`config.mk`:
```
export PLATFORM = asap7
export DESIGN_NAME = subtractor_64_seq_flat
export DESIGN_NICKNAME = d
export VERILOG_FILES = /design/src/rtl/subtractor_64_seq_if.sv /design/src/rtl/subtractor_64_seq.sv /design/src/flat_wrapper.sv
export SDC_FILE = /design/constraint.sdc
export NUM_CORES = 1
export LEC_CHECK = 0
export BUFFER_PORTS_ARGS = -buffer_cell BUFx2_ASAP7_75t_R
export CAP_MARGIN = 10
export CORE_ASPECT_RATIO = 0.7
export CORE_MARGIN = 1
export CORE_UTILIZATION = 59
export CORNER = WC
export DETAILED_ROUTE_END_ITERATION = 12
export HOLD_SLACK_MARGIN = 8.0
export PLACE_DENSITY = 0.82
export SLEW_MARGIN = 30
export SYNTH_ARGS = -nofsm -noshare
export SYNTH_HDL_FRONTEND = slang
export SYNTH_SLANG_ARGS = --single-unit
```
`constraint.sdc`:
```
# times in ps, capacitances in fF
create_clock -name clk -period 1325 [get_ports clk]
set_clock_uncertainty 5 [all_clocks]
set_input_delay 331.25 -clock clk [delete_from_list [all_inputs] [get_ports clk]]
set_output_delay 331.25 -clock clk [all_outputs]
set_load 1 [all_outputs]
```
`src/rtl/subtractor_64_seq_if.sv`:
```
// -----------------------------------------------------------------------------
// subtractor_64_seq_if
// Handshake and data bundle for the sequential 64-bit subtractor.
//   in_valid / in_ready   : operand request / block can accept operands
//   in1, in2, bin         : minuend, subtrahend, borrow-in
//   out_valid / out_ready : result available / consumer accepts the result
//   diff, bout, zero, ovf : in1 - in2 - bin, borrow-out, zero flag, signed overflow
// master drives operands and out_ready; slave is the subtractor itself.
// -----------------------------------------------------------------------------
interface subtractor_64_seq_if;
  logic        in_valid;
  logic        in_ready;
  logic [63:0] in1;
  logic [63:0] in2;
  logic        bin;
  logic        out_valid;
  logic        out_ready;
  logic [63:0] diff;
  logic        bout;
  logic        zero;
  logic        ovf;

  modport master (
    output in_valid, in1, in2, bin, out_ready,
    input  in_ready, out_valid, diff, bout, zero, ovf
  );

  modport slave (
    input  in_valid, in1, in2, bin, out_ready,
    output in_ready, out_valid, diff, bout, zero, ovf
  );
endinterface

```
`src/rtl/subtractor_64_seq.sv`:
```
// -----------------------------------------------------------------------------
// subtractor_64_seq
// Multi-cycle 64-bit subtractor that processes SLICE_W bits per clock.
// Computes diff = in1 - in2 - bin (mod 2^64) with borrow-out, zero flag and
// signed overflow. A result appears 64/SLICE_W cycles after the operand
// accept and is held until the consumer takes it.
//   clk   : single clock, rising edge
//   rst_n : asynchronous active-low reset
//   bus   : subtractor_64_seq_if.slave (operand/result handshake)
//   SLICE_W : bits per cycle, one of 8, 16, 32, 64
//
// state | meaning
// ------+---------------------------------------------------------------
// IDLE  | in_ready high, waiting for in_valid; last result still visible
// BUSY  | one slice per edge, lowest slice first, borrow rippled forward
// DONE  | out_valid high, result frozen until out_ready
// -----------------------------------------------------------------------------
module subtractor_64_seq #(
  parameter int SLICE_W = 16
) (
  input  logic                 clk,
  input  logic                 rst_n,
  subtractor_64_seq_if.slave   bus
);

  localparam int N     = 64 / SLICE_W;
  localparam int CNT_W = 4;

  if (SLICE_W != 8 && SLICE_W != 16 && SLICE_W != 32 && SLICE_W != 64) begin : g_bad_slice_w
    $error("subtractor_64_seq: SLICE_W must be 8, 16, 32 or 64");
  end

  typedef enum logic [1:0] {
    IDLE = 2'd0,
    BUSY = 2'd1,
    DONE = 2'd2
  } state_t;

  state_t             state;
  logic [63:0]        a_q;
  logic [63:0]        b_q;
  logic [63:0]        work_q;
  logic               borrow_q;
  logic [CNT_W-1:0]   cnt_q;
  logic [63:0]        diff_q;
  logic               bout_q;
  logic               zero_q;
  logic               ovf_q;
  logic               in_ready_q;
  logic               out_valid_q;

  logic [SLICE_W-1:0] a_s;
  logic [SLICE_W-1:0] b_s;
  logic [SLICE_W:0]   s_res;
  logic [63:0]        work_nxt;
  logic               last;

  // Slice select by constant-index loop keeps the mux free of variable
  // part-selects.
  always_comb begin
    a_s = '0;
    b_s = '0;
    for (int k = 0; k < N; k++) begin
      if (cnt_q == CNT_W'(k)) begin
        a_s = a_q[k*SLICE_W +: SLICE_W];
        b_s = b_q[k*SLICE_W +: SLICE_W];
      end
    end
  end

  // Extra MSB of the zero-extended difference is the slice borrow-out.
  assign s_res = {1'b0, a_s} - {1'b0, b_s} - {{SLICE_W{1'b0}}, borrow_q};

  always_comb begin
    work_nxt = work_q;
    for (int k = 0; k < N; k++) begin
      if (cnt_q == CNT_W'(k)) begin
        work_nxt[k*SLICE_W +: SLICE_W] = s_res[SLICE_W-1:0];
      end
    end
  end

  assign last = (cnt_q == CNT_W'(N - 1));

  // work_q accumulates slices privately so the visible diff keeps the
  // previous result until the new one is complete.
  always_ff @(posedge clk or negedge rst_n) begin
    if (!rst_n) begin
      state       <= IDLE;
      a_q         <= '0;
      b_q         <= '0;
      work_q      <= '0;
      borrow_q    <= 1'b0;
      cnt_q       <= '0;
      diff_q      <= '0;
      bout_q      <= 1'b0;
      zero_q      <= 1'b0;
      ovf_q       <= 1'b0;
      in_ready_q  <= 1'b1;
      out_valid_q <= 1'b0;
    end else begin
      case (state)
        IDLE: begin
          if (bus.in_valid) begin
            a_q        <= bus.in1;
            b_q        <= bus.in2;
            borrow_q   <= bus.bin;
            cnt_q      <= '0;
            work_q     <= '0;
            in_ready_q <= 1'b0;
            state      <= BUSY;
          end
        end
        BUSY: begin
          work_q   <= work_nxt;
          borrow_q <= s_res[SLICE_W];
          cnt_q    <= cnt_q + CNT_W'(1);
          if (last) begin
            diff_q      <= work_nxt;
            bout_q      <= s_res[SLICE_W];
            zero_q      <= (work_nxt == 64'd0);
            ovf_q       <= (a_q[63] != b_q[63]) && (work_nxt[63] != a_q[63]);
            out_valid_q <= 1'b1;
            state       <= DONE;
          end
        end
        DONE: begin
          // Returning to IDLE here deliberately costs a cycle: no accept
          // can share the release edge.
          if (bus.out_ready) begin
            out_valid_q <= 1'b0;
            in_ready_q  <= 1'b1;
            state       <= IDLE;
          end
        end
        default: begin
          out_valid_q <= 1'b0;
          in_ready_q  <= 1'b1;
          state       <= IDLE;
        end
      endcase
    end
  end

  assign bus.in_ready  = in_ready_q;
  assign bus.out_valid = out_valid_q;
  assign bus.diff      = diff_q;
  assign bus.bout      = bout_q;
  assign bus.zero      = zero_q;
  assign bus.ovf       = ovf_q;

endmodule

```
`src/flat_wrapper.sv`:
```
// flat-port wrapper written by rule: the top's interface ports become plain ports
module subtractor_64_seq_flat 
#(
  parameter int SLICE_W = 16
)
  (clk, rst_n, bus_in_valid, bus_in1, bus_in2, bus_bin, bus_out_ready, bus_in_ready, bus_out_valid, bus_diff, bus_bout, bus_zero, bus_ovf);
  subtractor_64_seq_if bus_i ();
  input  logic clk;
  input  logic rst_n;
  input wire logic [$bits(bus_i.in_valid)-1:0] bus_in_valid;
  input wire logic [$bits(bus_i.in1)-1:0] bus_in1;
  input wire logic [$bits(bus_i.in2)-1:0] bus_in2;
  input wire logic [$bits(bus_i.bin)-1:0] bus_bin;
  input wire logic [$bits(bus_i.out_ready)-1:0] bus_out_ready;
  output wire logic [$bits(bus_i.in_ready)-1:0] bus_in_ready;
  output wire logic [$bits(bus_i.out_valid)-1:0] bus_out_valid;
  output wire logic [$bits(bus_i.diff)-1:0] bus_diff;
  output wire logic [$bits(bus_i.bout)-1:0] bus_bout;
  output wire logic [$bits(bus_i.zero)-1:0] bus_zero;
  output wire logic [$bits(bus_i.ovf)-1:0] bus_ovf;
  assign bus_i.in_valid = bus_in_valid;
  assign bus_i.in1 = bus_in1;
  assign bus_i.in2 = bus_in2;
  assign bus_i.bin = bus_bin;
  assign bus_i.out_ready = bus_out_ready;
  assign bus_in_ready = bus_i.in_ready;
  assign bus_out_valid = bus_i.out_valid;
  assign bus_diff = bus_i.diff;
  assign bus_bout = bus_i.bout;
  assign bus_zero = bus_i.zero;
  assign bus_ovf = bus_i.ovf;
  subtractor_64_seq #(.SLICE_W(SLICE_W)) u_core (.clk(clk), .rst_n(rst_n), .bus(bus_i));
endmodule
```
# Word-level counts from Yosys, hierarchy flattened
# Cells that the tools add are included.
totals:
  register_bits: 268
  in_bits: 133
  output_inout_bits: 69
  elab_cells: 66
classes:
  n_addsub: 3
  eq_ne: 10
  mux: 28
  bitwise_logic: 2
  reduce_logical: 11
op_table:
  columns: ["operator", "count"]
  rows:
  - ["$mux 16", 12]
  - ["$pmux 64 s2", 1]
  - ["$logic_not 64->1", 1]
  - ["$mux 64", 1]
  - ["$sub 16x16->17", 1]
  - ["$sub 17x1->17", 1]
  - ["$reduce_and 3->1", 3]
  - ["$eq 4x2->1 const B", 2]
  - ["$pmux 4 s2", 1]
  - ["$mux 2", 3]
  - ["$pmux 1 s3", 2]
  - ["$pmux 2 s3", 1]
  - ["$reduce_and 2->1", 3]
  - ["$mux 1", 5]
  - ["$add 4x1->4 const B", 1]
  - ["$eq 4x1->1 const B", 1]
  - ["$logic_not 4->1", 1]
  - ["$mux 4", 1]
  - ["$ne 2x2->1 const B", 2]
  - ["$eq 2x1->1 const B", 1]
  - ["$eq 2x2->1 const B", 1]
  - ["$logic_not 2->1", 1]
  - ["$ne 1x1->1", 2]
  - ["$ne 2x1->1 const B", 1]
  - ["other kinds (4)", 5]

# Longest topological paths before layout
# Gate-level depths: netlist (run 1).
logic_depth:
  depth_word: 10
  ltp_mapped: 22
  mapped_depth_nobuf: 16

# Worst setup path before layout (run 1)
# No wires, ideal clock.
synth_timing:
  path_type: "reg2reg"
  startpoint: "register u_core.cnt_q[0]"
  endpoint: "register u_core.zero_q (netlist: u_core.bus.zero)"
  setup_ps: 33.0
  arrival_ps: 1196.3
  required_time_ps: 1287.0
  path_slack_ps: 90.8
  stages_incl_launch_ff: 21
  path_buffers: 5
  period_less_slack_ps: 1234.2
  cell_sequence: "DFFASRHQNx1 BUFx2 BUFx2 NOR2x1 NAND2x1 BUFx2 BUFx2 OA222x2 OA21x2 FAx1 FAx1 AND4x1 AND5x1 OA211x2 AND5x1 AND5x1 AND5x2 AND5x2 AND4x1 AO32x1 BUFx3"
synth_between:
  elab_chain_cells: 9
  elab_cells_between_ends: 20
  cone_classes: "add/sub (2); eq/ne (3); mux (12); reduce/logical (3)"
synth_rtl:
  columns: ["item", "line", "source"]
  rows:
  - ["start, declared", "subtractor_64_seq.sv:44", "logic [CNT_W-1:0] cnt_q;"]
  - ["start signal, assigned", "subtractor_64_seq.sv:117", "cnt_q <= cnt_q + CNT_W'(1);"]
  - ["$logic_not 4->1", "subtractor_64_seq.sv:64, subtractor_64_seq.sv:77", null]
  - ["$mux 16 (4 in series)", "subtractor_64_seq.sv:64", "if (cnt_q == CNT_W'(k)) begin"]
  - ["$sub 16x16->17", "subtractor_64_seq.sv:72", "assign s_res = {1'b0, a_s} - {1'b0, b_s} - {{SLICE_W{1'b0}}, borrow_q};"]
  - ["$sub 17x1->17", "subtractor_64_seq.sv:72", null]
  - ["$mux 16", "subtractor_64_seq.sv:77", "if (cnt_q == CNT_W'(k)) begin"]
  - ["$logic_not 64->1", "subtractor_64_seq.sv:121", "zero_q <= (work_nxt == 64'd0);"]
  - ["end signal, assigned", "subtractor_64_seq.sv:121", null]
  - ["end, declared", "subtractor_64_seq.sv:47", "logic zero_q;"]
# Parallel ways exist; a longest one is shown, timed or not.
# A chain may end at the register's enable or synchronous reset.

# Final worst setup path (run 1)
layout_timing:
  startpoint: "register u_core.cnt_q[1]"
  endpoint: "register u_core.zero_q (netlist: u_core.bus.zero)"
# Same word-level chain as after synthesis.

==> flow_summary.yaml, run 1 <==
yosys:
  synth_seq_area_share_pct: 48.0
  synth_top_cells_by_area: "DFFASRHQNx1, AO21x1, NOR2x1, OAI22x1, AND2x2"
  synth.ff_latch_count: 265
  synthesis.yosys.warnings: 1
  ys_async_sr_fraction_pct: 100
  synthTopCellsByCount: "DFFASRHQNx1, AO21x1, NOR2x1"
  share_of_the_synthesized_area_in_the_top_cell_type_pct: 48.0
  postSynth.topFlopCell: "DFFASRHQNx1"
  synth.distinct_cells: 48
  synthesis.area_per_instance_um2: 0.151
  syn_area_um2: 209
  post_synth_inst_count: 1389
  synthMostInstantiatedCell: "DFFASRHQNx1"
  synthDominantAreaCellType: "DFFASRHQNx1"
finish:
  final.fill_count: 1799
  final_layout_size_suffix_gt1_share_pct: 28.6
  syn2layout_area_growth_pct: 15.6
  diodes: 0
  final_core_utilization_pct: 68.7
  final_net_count: 1938
flow_run:
  max_cap_violations: 0
drt:
  drt-total-wl_mm: 5.02
  route.antenna.remaining_nets: 0
  via_to_cell_ratio: 7.91
  total_via_count_after_detailed_routing: 15250
  drc_errors: 0
  drt_iter0_markers: 490
  drt_pass1_iterations: 5
  wl_per_cell_um: 2.60
worst_hold_path:
  min_path_type: "register to register"
  hold_path_startpoint: "u_core.work_q[22]"
  hold_path_end: "u_core.work_q[22]"
  worstHoldPathCells: 1
clock_network:
  clk_transition_reported_paths_ps: 24
  cts_root_buf: "BUFx8"
  clkLatencyLatePin_ps: 126
  cts_max_path_buffers: 3
  hold_buffers: 0
  cts_tree: "done"
  post_cts.resized_instances: 0
  tritoncts_num_sinks: 265
  cts.htree.levels: 1
  cts.repair_timing.setup_buffer_count: 0
  tritoncts.num_buffers: 15
die:
  initial_core_util_pct: 59.4
  rows: 58
  core_region_area_um2: 352
  die_area_um2: 435
  die-height_um: 17.8
  floorplan.io_pins: 202
  floorplan.die.width_um: 24.5
placed_design:
  gp_routability_congestion: 0.648
  detailedPlacementHpwl_mm: 3.75
  place.port_buffers: 201
sta:
  tns_ps: 0
  setup_repair_after_global_routing_missed_its_margin: "false"
  timing.final.max_slew_violations: 0
  endpoints_failing_hold: 0
  finalSetupViolCount: 0
  timing.max_slew.rel_slack_pct: 34.3
  worst_slew_pin_slew_ps: 210
  timing.final.crit_share_pct: 87.3
  period_minus_slack_ps: 1157
  max_freq_ghz: 0.864
worst_setup_path:
  worst_r2r_path_depth: 15
  rrSetupSlack_ps: 168
  timing.critical_path.to_type: "register"
  worst_setup_path_category: "register to register"
  crit_path_max_fanout: 16
  rr_startpoint: "u_core.cnt_q[1]"
  worst_path_arrival_ps: 1243
  timing.critical_path.required_ps: 1411
  worstSetupStartpointType: "register"
  rr_endpoint: "u_core.bus.zero"
global_routing:
  grt_pass1_vias: 13469
  globalRouteTotalUtil_pct: 13.7
  global_route.overflow_total: 0
  maximum_number_of_pins_on_one_net_before_global_route_repair: 92
  grt_first_pass_wirelength_mm: 7.60
run_status:
  outcome: "finished, final reports clean"
==> critical path, cell delays in order, from the launching register on <==
cell	delay [ps]
DFFASRHQNx1	165
NOR2x1	86
NAND2x1	73
OA222x2	68
OA21x2	38
FAx1	119
INVx1	75
AND4x1	56
AND5x1	61
OA211x2	42
AND5x1	64
AND5x1	66
AND5x2	62
AND5x2	60
AND4x1	46
AO32x1	36
==> sequential cells by signal, indices dropped and copies added (netlist names) <==
| register | cells |
|---|---|
| u_core.a_q | 64 |
| u_core.b_q | 64 |
| u_core.borrow_q | 1 |
| u_core.bus.bout | 1 |
| u_core.bus.diff | 64 |
| u_core.bus.in_ready | 1 |
| u_core.bus.out_valid | 1 |
| u_core.bus.ovf | 1 |
| u_core.bus.zero | 1 |
| u_core.cnt_q | 4 |
| u_core.state | 2 |
| u_core.work_q | 61 |
==> layout make-up <==
cell class	instances	area, um^2	area share [%]
clock inverters	4	0.642	0.265
repair buffers	239	20.1	8.33
clock buffers	21	5.22	2.16
well taps	116	3.38	1.40
inverters	113	4.99	2.06
multi-input cells	904	95.3	39.4
flip-flops and latches	265	100	41.6
tie cells	265	11.6	4.79
==> cell families after synthesis <==
group / after synthesis / share of synthesized area (%)
xor gates and xnor gates: 43 / 3.36
other: 1 / 0.0209
AOI/OAI and AO/OA: 459 / 24.2
buffers and inverters: 219 / 6.35
DFF: 265 / 48.0
adders and majority gates: 7 / 0.509
and+or+nand+nor: 395 / 17.5
==> metrics by stage <==
| stage | cell area (um^2) | hold WS (ps) | cells | worst slack, ps |
|---|---|---|---|---|
| 3_5_place_dp | 233 | 77.1 | 1894 | 193 |
| 4_1_cts | 239 | 76.7 | 1919 | 184 |
| 6_report | 242 | 77.0 | 1927 | 168 |
| 3_3_place_gp | 233 | 76.0 | 1889 | 200 |
| 5_1_grt | 242 | 77.9 | 1927 | 127 |
| 2_1_floorplan | 221 | 73.7 | 1653 | 90.8 |
==> cell usage in the layout, fill, tap and decap left out, types with 8 or more instances in the layout <==
cell type and n:
XNOR2x1 8, XNOR2x2 20, AND3x1 23, OA211x2 20, XOR2x2 14, AOI21x1 9, OR2x2 23, OAI21x1 41
NAND2x1 40, OR4x1 26, BUFx2 217, TIEHIx1 265, NOR2x1 154, OR3x1 15, AO21x1 228, AO32x1 13
BUFx8 8, OAI22x1 54, BUFx16f 17, DFFASRHQNx1 265, OA21x2 52, AND5x1 8, INVx1 111, AND2x2 76
OA222x2 11, AND4x1 17
==> worst max path at each step <==
stage	start	end	slack, ps	depth (start not counted)
global route	u_core.cnt_q[1]	u_core.bus.zero	127	15
global placement	u_core.cnt_q[1]	u_core.bus.zero	200	15
finish	u_core.cnt_q[1]	u_core.bus.zero	168	15
CTS	u_core.cnt_q[1]	u_core.bus.zero	184	15
detailed placement	u_core.cnt_q[1]	u_core.bus.zero	193	15
floorplan	u_core.cnt_q[0]	u_core.bus.zero	91	20
==> metal layers <==
metal	wire (um)	GRT usage [%]	up-vias
M6	2	0	0
M7	0	0	-
M1	-	-	5292
M4	910	5.28	186
M3	2210	24.5	1483
M2	1730	36.3	8283
M5	162	2.60	6
Power of run 1 is left out: the tool's default activity adds up to more than one toggle a clock period on the data nets, which glitch-free logic cannot reach.
==> run 2, diff against run 1 <==
- CORE_UTILIZATION: 59 -> 60
- CTS_BUF_LIST: not set -> BUFx4_ASAP7_75t_R
- PLACE_DENSITY: 0.82 -> 0.83
==> flow_summary.yaml, run 2 (synthesis results as in run 1) <==
finish:
  diodes: 0
  final_layout_size_suffix_gt1_share_pct: 30.3
  multi_input_area_um2: 95.3
  layout_common_cells: "DFFASRHQNx1, TIEHIx1, AO21x1, BUFx2, NOR2x1"
  final_net_count: 1964
  syn2layout_area_growth_pct: 16.0
  final.fill_count: 1709
  regArea_um2: 100
placed_design:
  place.port_buffers: 201
  detailedPlacementHpwl_mm: 3.72
  gp_routability_congestion: 0.611
die:
  core_region_area_um2: 342
  floorplan.die.width_um: 24.3
  die-height_um: 17.6
  floorplan.io_pins: 202
  initial_core_util_pct: 61.1
  rows: 57
  die_area_um2: 428
clock_network:
  cts.htree.levels: 2
  hold_buffers: 0
  cts_max_path_buffers: 3
  cts_root_buf: "BUFx4"
  tritoncts.num_buffers: 44
  cts_tree: "done"
  post_cts.resized_instances: 0
  cts.repair_timing.setup_buffer_count: 0
  clkLatencyLatePin_ps: 146
  tritoncts_num_sinks: 265
  clk_transition_reported_paths_ps: 29
drt:
  drt_pass1_iterations: 4
  route.antenna.remaining_nets: 0
  drt_iter0_markers: 547
  drt-total-wl_mm: 5.01
  total_via_count_after_detailed_routing: 15269
  via_to_cell_ratio: 7.75
  wl_per_cell_um: 2.54
  drc_errors: 0
sta:
  finalSetupViolCount: 0
  period_minus_slack_ps: 1216
  endpoints_failing_hold: 0
  timing.final.max_slew_violations: 0
  timing.final.crit_share_pct: 91.8
  timing.max_slew.rel_slack_pct: 30.5
  max_freq_ghz: 0.823
  worst_slew_pin_slew_ps: 222
  tns_ps: 0
  setup_repair_after_global_routing_missed_its_margin: "false"
worst_setup_path:
  rrSetupSlack_ps: 109
  cp_most_frequent_cell: "AND5x1"
  rr_endpoint: "u_core.bus.zero"
  path_delay_family: "simple AND/OR/NAND/NOR gates"
  timing.critical_path.to_type: "register"
  path_buf_inv: 2
  crit_path_max_fanout: 31
  timing.critical_path.required_ps: 1431
  worst_setup_path_category: "register to register"
  worst_r2r_path_depth: 15
  rr_startpoint: "u_core.cnt_q[0]"
  worstPathCellList: "INVx3 > OR3x1 > OA222x2 > OA21x2 > FAx1 > INVx1 > AND4x1 > AND5x1 > OA211x2 > AND5x1 > AND5x1 > AND5x2 > AND5x2 > AND4x1 > AO32x1"
  worstSetupStartpointType: "register"
  worst_path_largest_cell_delay_ps: 145
  worst_path_arrival_ps: 1322
  cp_slowest_cell: "DFFASRHQNx1"
worst_hold_path:
  min_path_type: "register to register"
  hold_path_end: "u_core.work_q[37]"
  hold_path_startpoint: "u_core.work_q[37]"
  worstHoldPathCells: 1
global_routing:
  grt_first_pass_wirelength_mm: 7.55
  global_route.overflow_total: 0
  maximum_number_of_pins_on_one_net_before_global_route_repair: 83
  grt_pass1_vias: 13649
  globalRouteTotalUtil_pct: 14.0
run_status:
  outcome: "finished, final reports clean"
flow_run:
  max_cap_violations: 0
[run 2: cell count changes in the layout (fill, tap and decap cells not counted), moves of 2 or more]
cell     delta
BUFx6f      +4
INVx2      +13
BUFx2       -2
BUFx5       -3
INVx4       +2
BUFx8       -7
BUFx3       -4
BUFx16f     -9
BUFx4      +58
[run 2: cell type report]
type / instances / share of cell area, %
repair buffers: 236 / 8.27
multi-input cells: 904 / 39.3
flip-flops and latches: 265 / 41.4
inverters: 113 / 2.06
well taps: 114 / 1.37
clock buffers: 58 / 2.44
tie cells: 265 / 4.78
clock inverters: 15 / 0.385
[run 2: worst register-to-register path, stage by stage (launching register included)]
cell         delay [ps]
DFFASRHQNx1         145
INVx3                87
OR3x1               116
OA222x2              77
OA21x2               32
FAx1                134
INVx1                83
AND4x1               59
AND5x1               62
OA211x2              41
AND5x1               66
AND5x1               66
AND5x2               63
AND5x2               62
AND4x1               47
AO32x1               38
[run 2: how the worst max path moves through the flow]
stage                       to  cells past startpoint            start  slack [ps]
6_report       u_core.bus.zero                     15  u_core.cnt_q[0]         109
5_1_grt        u_core.bus.zero                     15  u_core.cnt_q[0]          98
4_1_cts        u_core.bus.zero                     15  u_core.cnt_q[0]         140
3_5_place_dp   u_core.bus.zero                     15  u_core.cnt_q[0]         149
3_3_place_gp   u_core.bus.zero                     15  u_core.cnt_q[0]         173
2_1_floorplan  u_core.bus.zero                     20  u_core.cnt_q[0]          91
[run 2: metal layers]
metal	GRT usage, %	wire, um	up-vias
M1	-	-	5362
M2	35.3	1650	8198
M3	25.5	2220	1511
M4	5.83	954	196
M5	3.18	179	2
M6	0	0	0
M7	0	0	-
[run 2: through the flow]
step	cells	utilization [%]	setup WS [ps]	instance area (um^2)	hold slack [ps]
finish	1970	70.9	109	243	78.0
global route	1970	70.9	97.7	243	80.7
CTS	1964	70.4	140	241	77.7
detailed placement	1891	68.4	149	234	77.1
global placement	1885	67.9	173	232	76.4
floorplan	1653	-	90.8	221	73.7
Power of run 2 is left out for the same reason.
==> run 3, diff against run 2 <==
- BUFFER_PORTS_ARGS: -buffer_cell BUFx2_ASAP7_75t_R -> -buffer_cell BUFx3_ASAP7_75t_R
- clock period: 1325 -> 1310 ps (I/O delays scaled with it)
==> flow_summary.yaml, run 3 (synthesis results as in run 1) <==
run_status:
  outcome: "finished, final reports clean"
die:
  die-height_um: 17.6
  floorplan.die.width_um: 24.3
  rows: 57
  initial_core_util_pct: 61.1
  floorplan.io_pins: 202
  core_region_area_um2: 342
  die_area_um2: 428
global_routing:
  grt_first_pass_wirelength_mm: 7.52
  maximum_number_of_pins_on_one_net_before_global_route_repair: 88
  global_route.overflow_total: 0
  grt_pass1_vias: 13758
  globalRouteTotalUtil_pct: 14.0
sta:
  timing.final.max_slew_violations: 0
  period_minus_slack_ps: 1178
  setup_repair_after_global_routing_missed_its_margin: "false"
  finalSetupViolCount: 0
  tns_ps: 0
  max_freq_ghz: 0.849
  endpoints_failing_hold: 0
  timing.final.crit_share_pct: 89.9
  timing.max_slew.rel_slack_pct: 31.2
  worst_slew_pin_slew_ps: 220
worst_setup_path:
  worstSetupStartpointType: "register"
  crit_path_max_fanout: 29
  worst_path_arrival_ps: 1283
  timing.critical_path.required_ps: 1416
  worst_setup_path_category: "register to register"
  timing.critical_path.to_type: "register"
clock_network:
  tritoncts_num_sinks: 265
  post_cts.resized_instances: 0
  cts_max_path_buffers: 3
  cts_tree: "done"
  hold_buffers: 0
  clkLatencyLatePin_ps: 145
  cts_root_buf: "BUFx4"
  cts.htree.levels: 2
  clk_transition_reported_paths_ps: 31
  tritoncts.num_buffers: 45
  cts.repair_timing.setup_buffer_count: 0
finish:
  diodes: 0
  final_layout_size_suffix_gt1_share_pct: 30.6
  final_cells: 1976
  syn2layout_area_growth_pct: 17.9
  final_net_count: 1968
  layout_common_cells: "DFFASRHQNx1, TIEHIx1, AO21x1, BUFx3, NOR2x1"
worst_hold_path:
  min_path_type: "register to register"
drt:
  drc_errors: 0
  drt-total-wl_mm: 5.02
  wl_per_cell_um: 2.54
  route.antenna.remaining_nets: 0
  drt_iter0_markers: 563
  drt_pass1_iterations: 4
  via_to_cell_ratio: 7.79
  total_via_count_after_detailed_routing: 15389
placed_design:
  dp.cells: 1886
  detailedPlacementHpwl_mm: 3.67
  gp_routability_congestion: 0.604
  place.port_buffers: 201
flow_run:
  max_cap_violations: 0
## run 3: cell types whose count changed in the layout (fill, tap and decap cells not counted)
cell,delta
BUFx10,-1
BUFx12f,+1
BUFx8,-1
BUFx5,+1
INVx4,-2
BUFx3,+204
BUFx2,-201
BUFx12,+1
BUFx4,+5
BUFx6f,-3
INVx3,+1
INVx2,-1
BUFx16f,+2
## run 3: area by class of cell
type | instances | area [um^2]
Inverter | 113 | 4.99
Timing Repair Buffer | 239 | 23.7
Multi-Input combinational cell | 904 | 95.3
Tap cell | 114 | 3.32
Tie cell | 265 | 11.6
Clock buffer | 63 | 6.43
Clock inverter | 13 | 0.773
Fill cell | 1696 | 95.8
Sequential cell | 265 | 100
## run 3: path summary, 6_finish.rpt
check	start	to	slack, ps	cells past startpoint
max	u_core.cnt_q[1]	u_core.bus.zero	132	15
min	u_core.work_q[38]	u_core.work_q[38]	78	1
max reg2reg	u_core.cnt_q[1]	u_core.bus.zero	132	15
min reg2reg	u_core.work_q[38]	u_core.work_q[38]	78	1
max in group asynchronous	rst_n	u_core.work_q[26]	864	4
min in group asynchronous	rst_n	u_core.b_q[35]	187	1
## run 3: per-layer routing
metal  vias up  global-route usage (%)  routed length, um
M7           -                       0                  0
M2        8239                    34.3               1610
M1        5371                       -                  -
M5           0                    3.51                195
M6           0                       0                  0
M3        1549                    25.0               2210
M4         230                    7.00               1000
## run 3: stage by stage
step	util (%)	area [um^2]	hold slack, ps	setup slack, ps
2_1_floorplan	-	221	73.7	75.8
3_3_place_gp	68.8	235	76.2	181
3_5_place_dp	68.8	235	76.8	166
4_1_cts	70.9	243	77.3	150
5_1_grt	72.0	247	79.3	117
6_report	72.0	247	77.6	132
## run 3: worst max-delay path, stage by stage (launching register included)
cell         delay (ps)
DFFASRHQNx1         166
INVx2                30
BUFx2                94
OR3x1                66
BUFx2               115
OA222x2             101
AND2x2               45
XNOR2x2              73
OR4x1                58
OA211x2              60
XOR2x2               72
AO21x1               50
AND3x1               46
AND5x2               61
AND4x1               47
AO32x1               37
Power of run 3 is left out for the same reason.
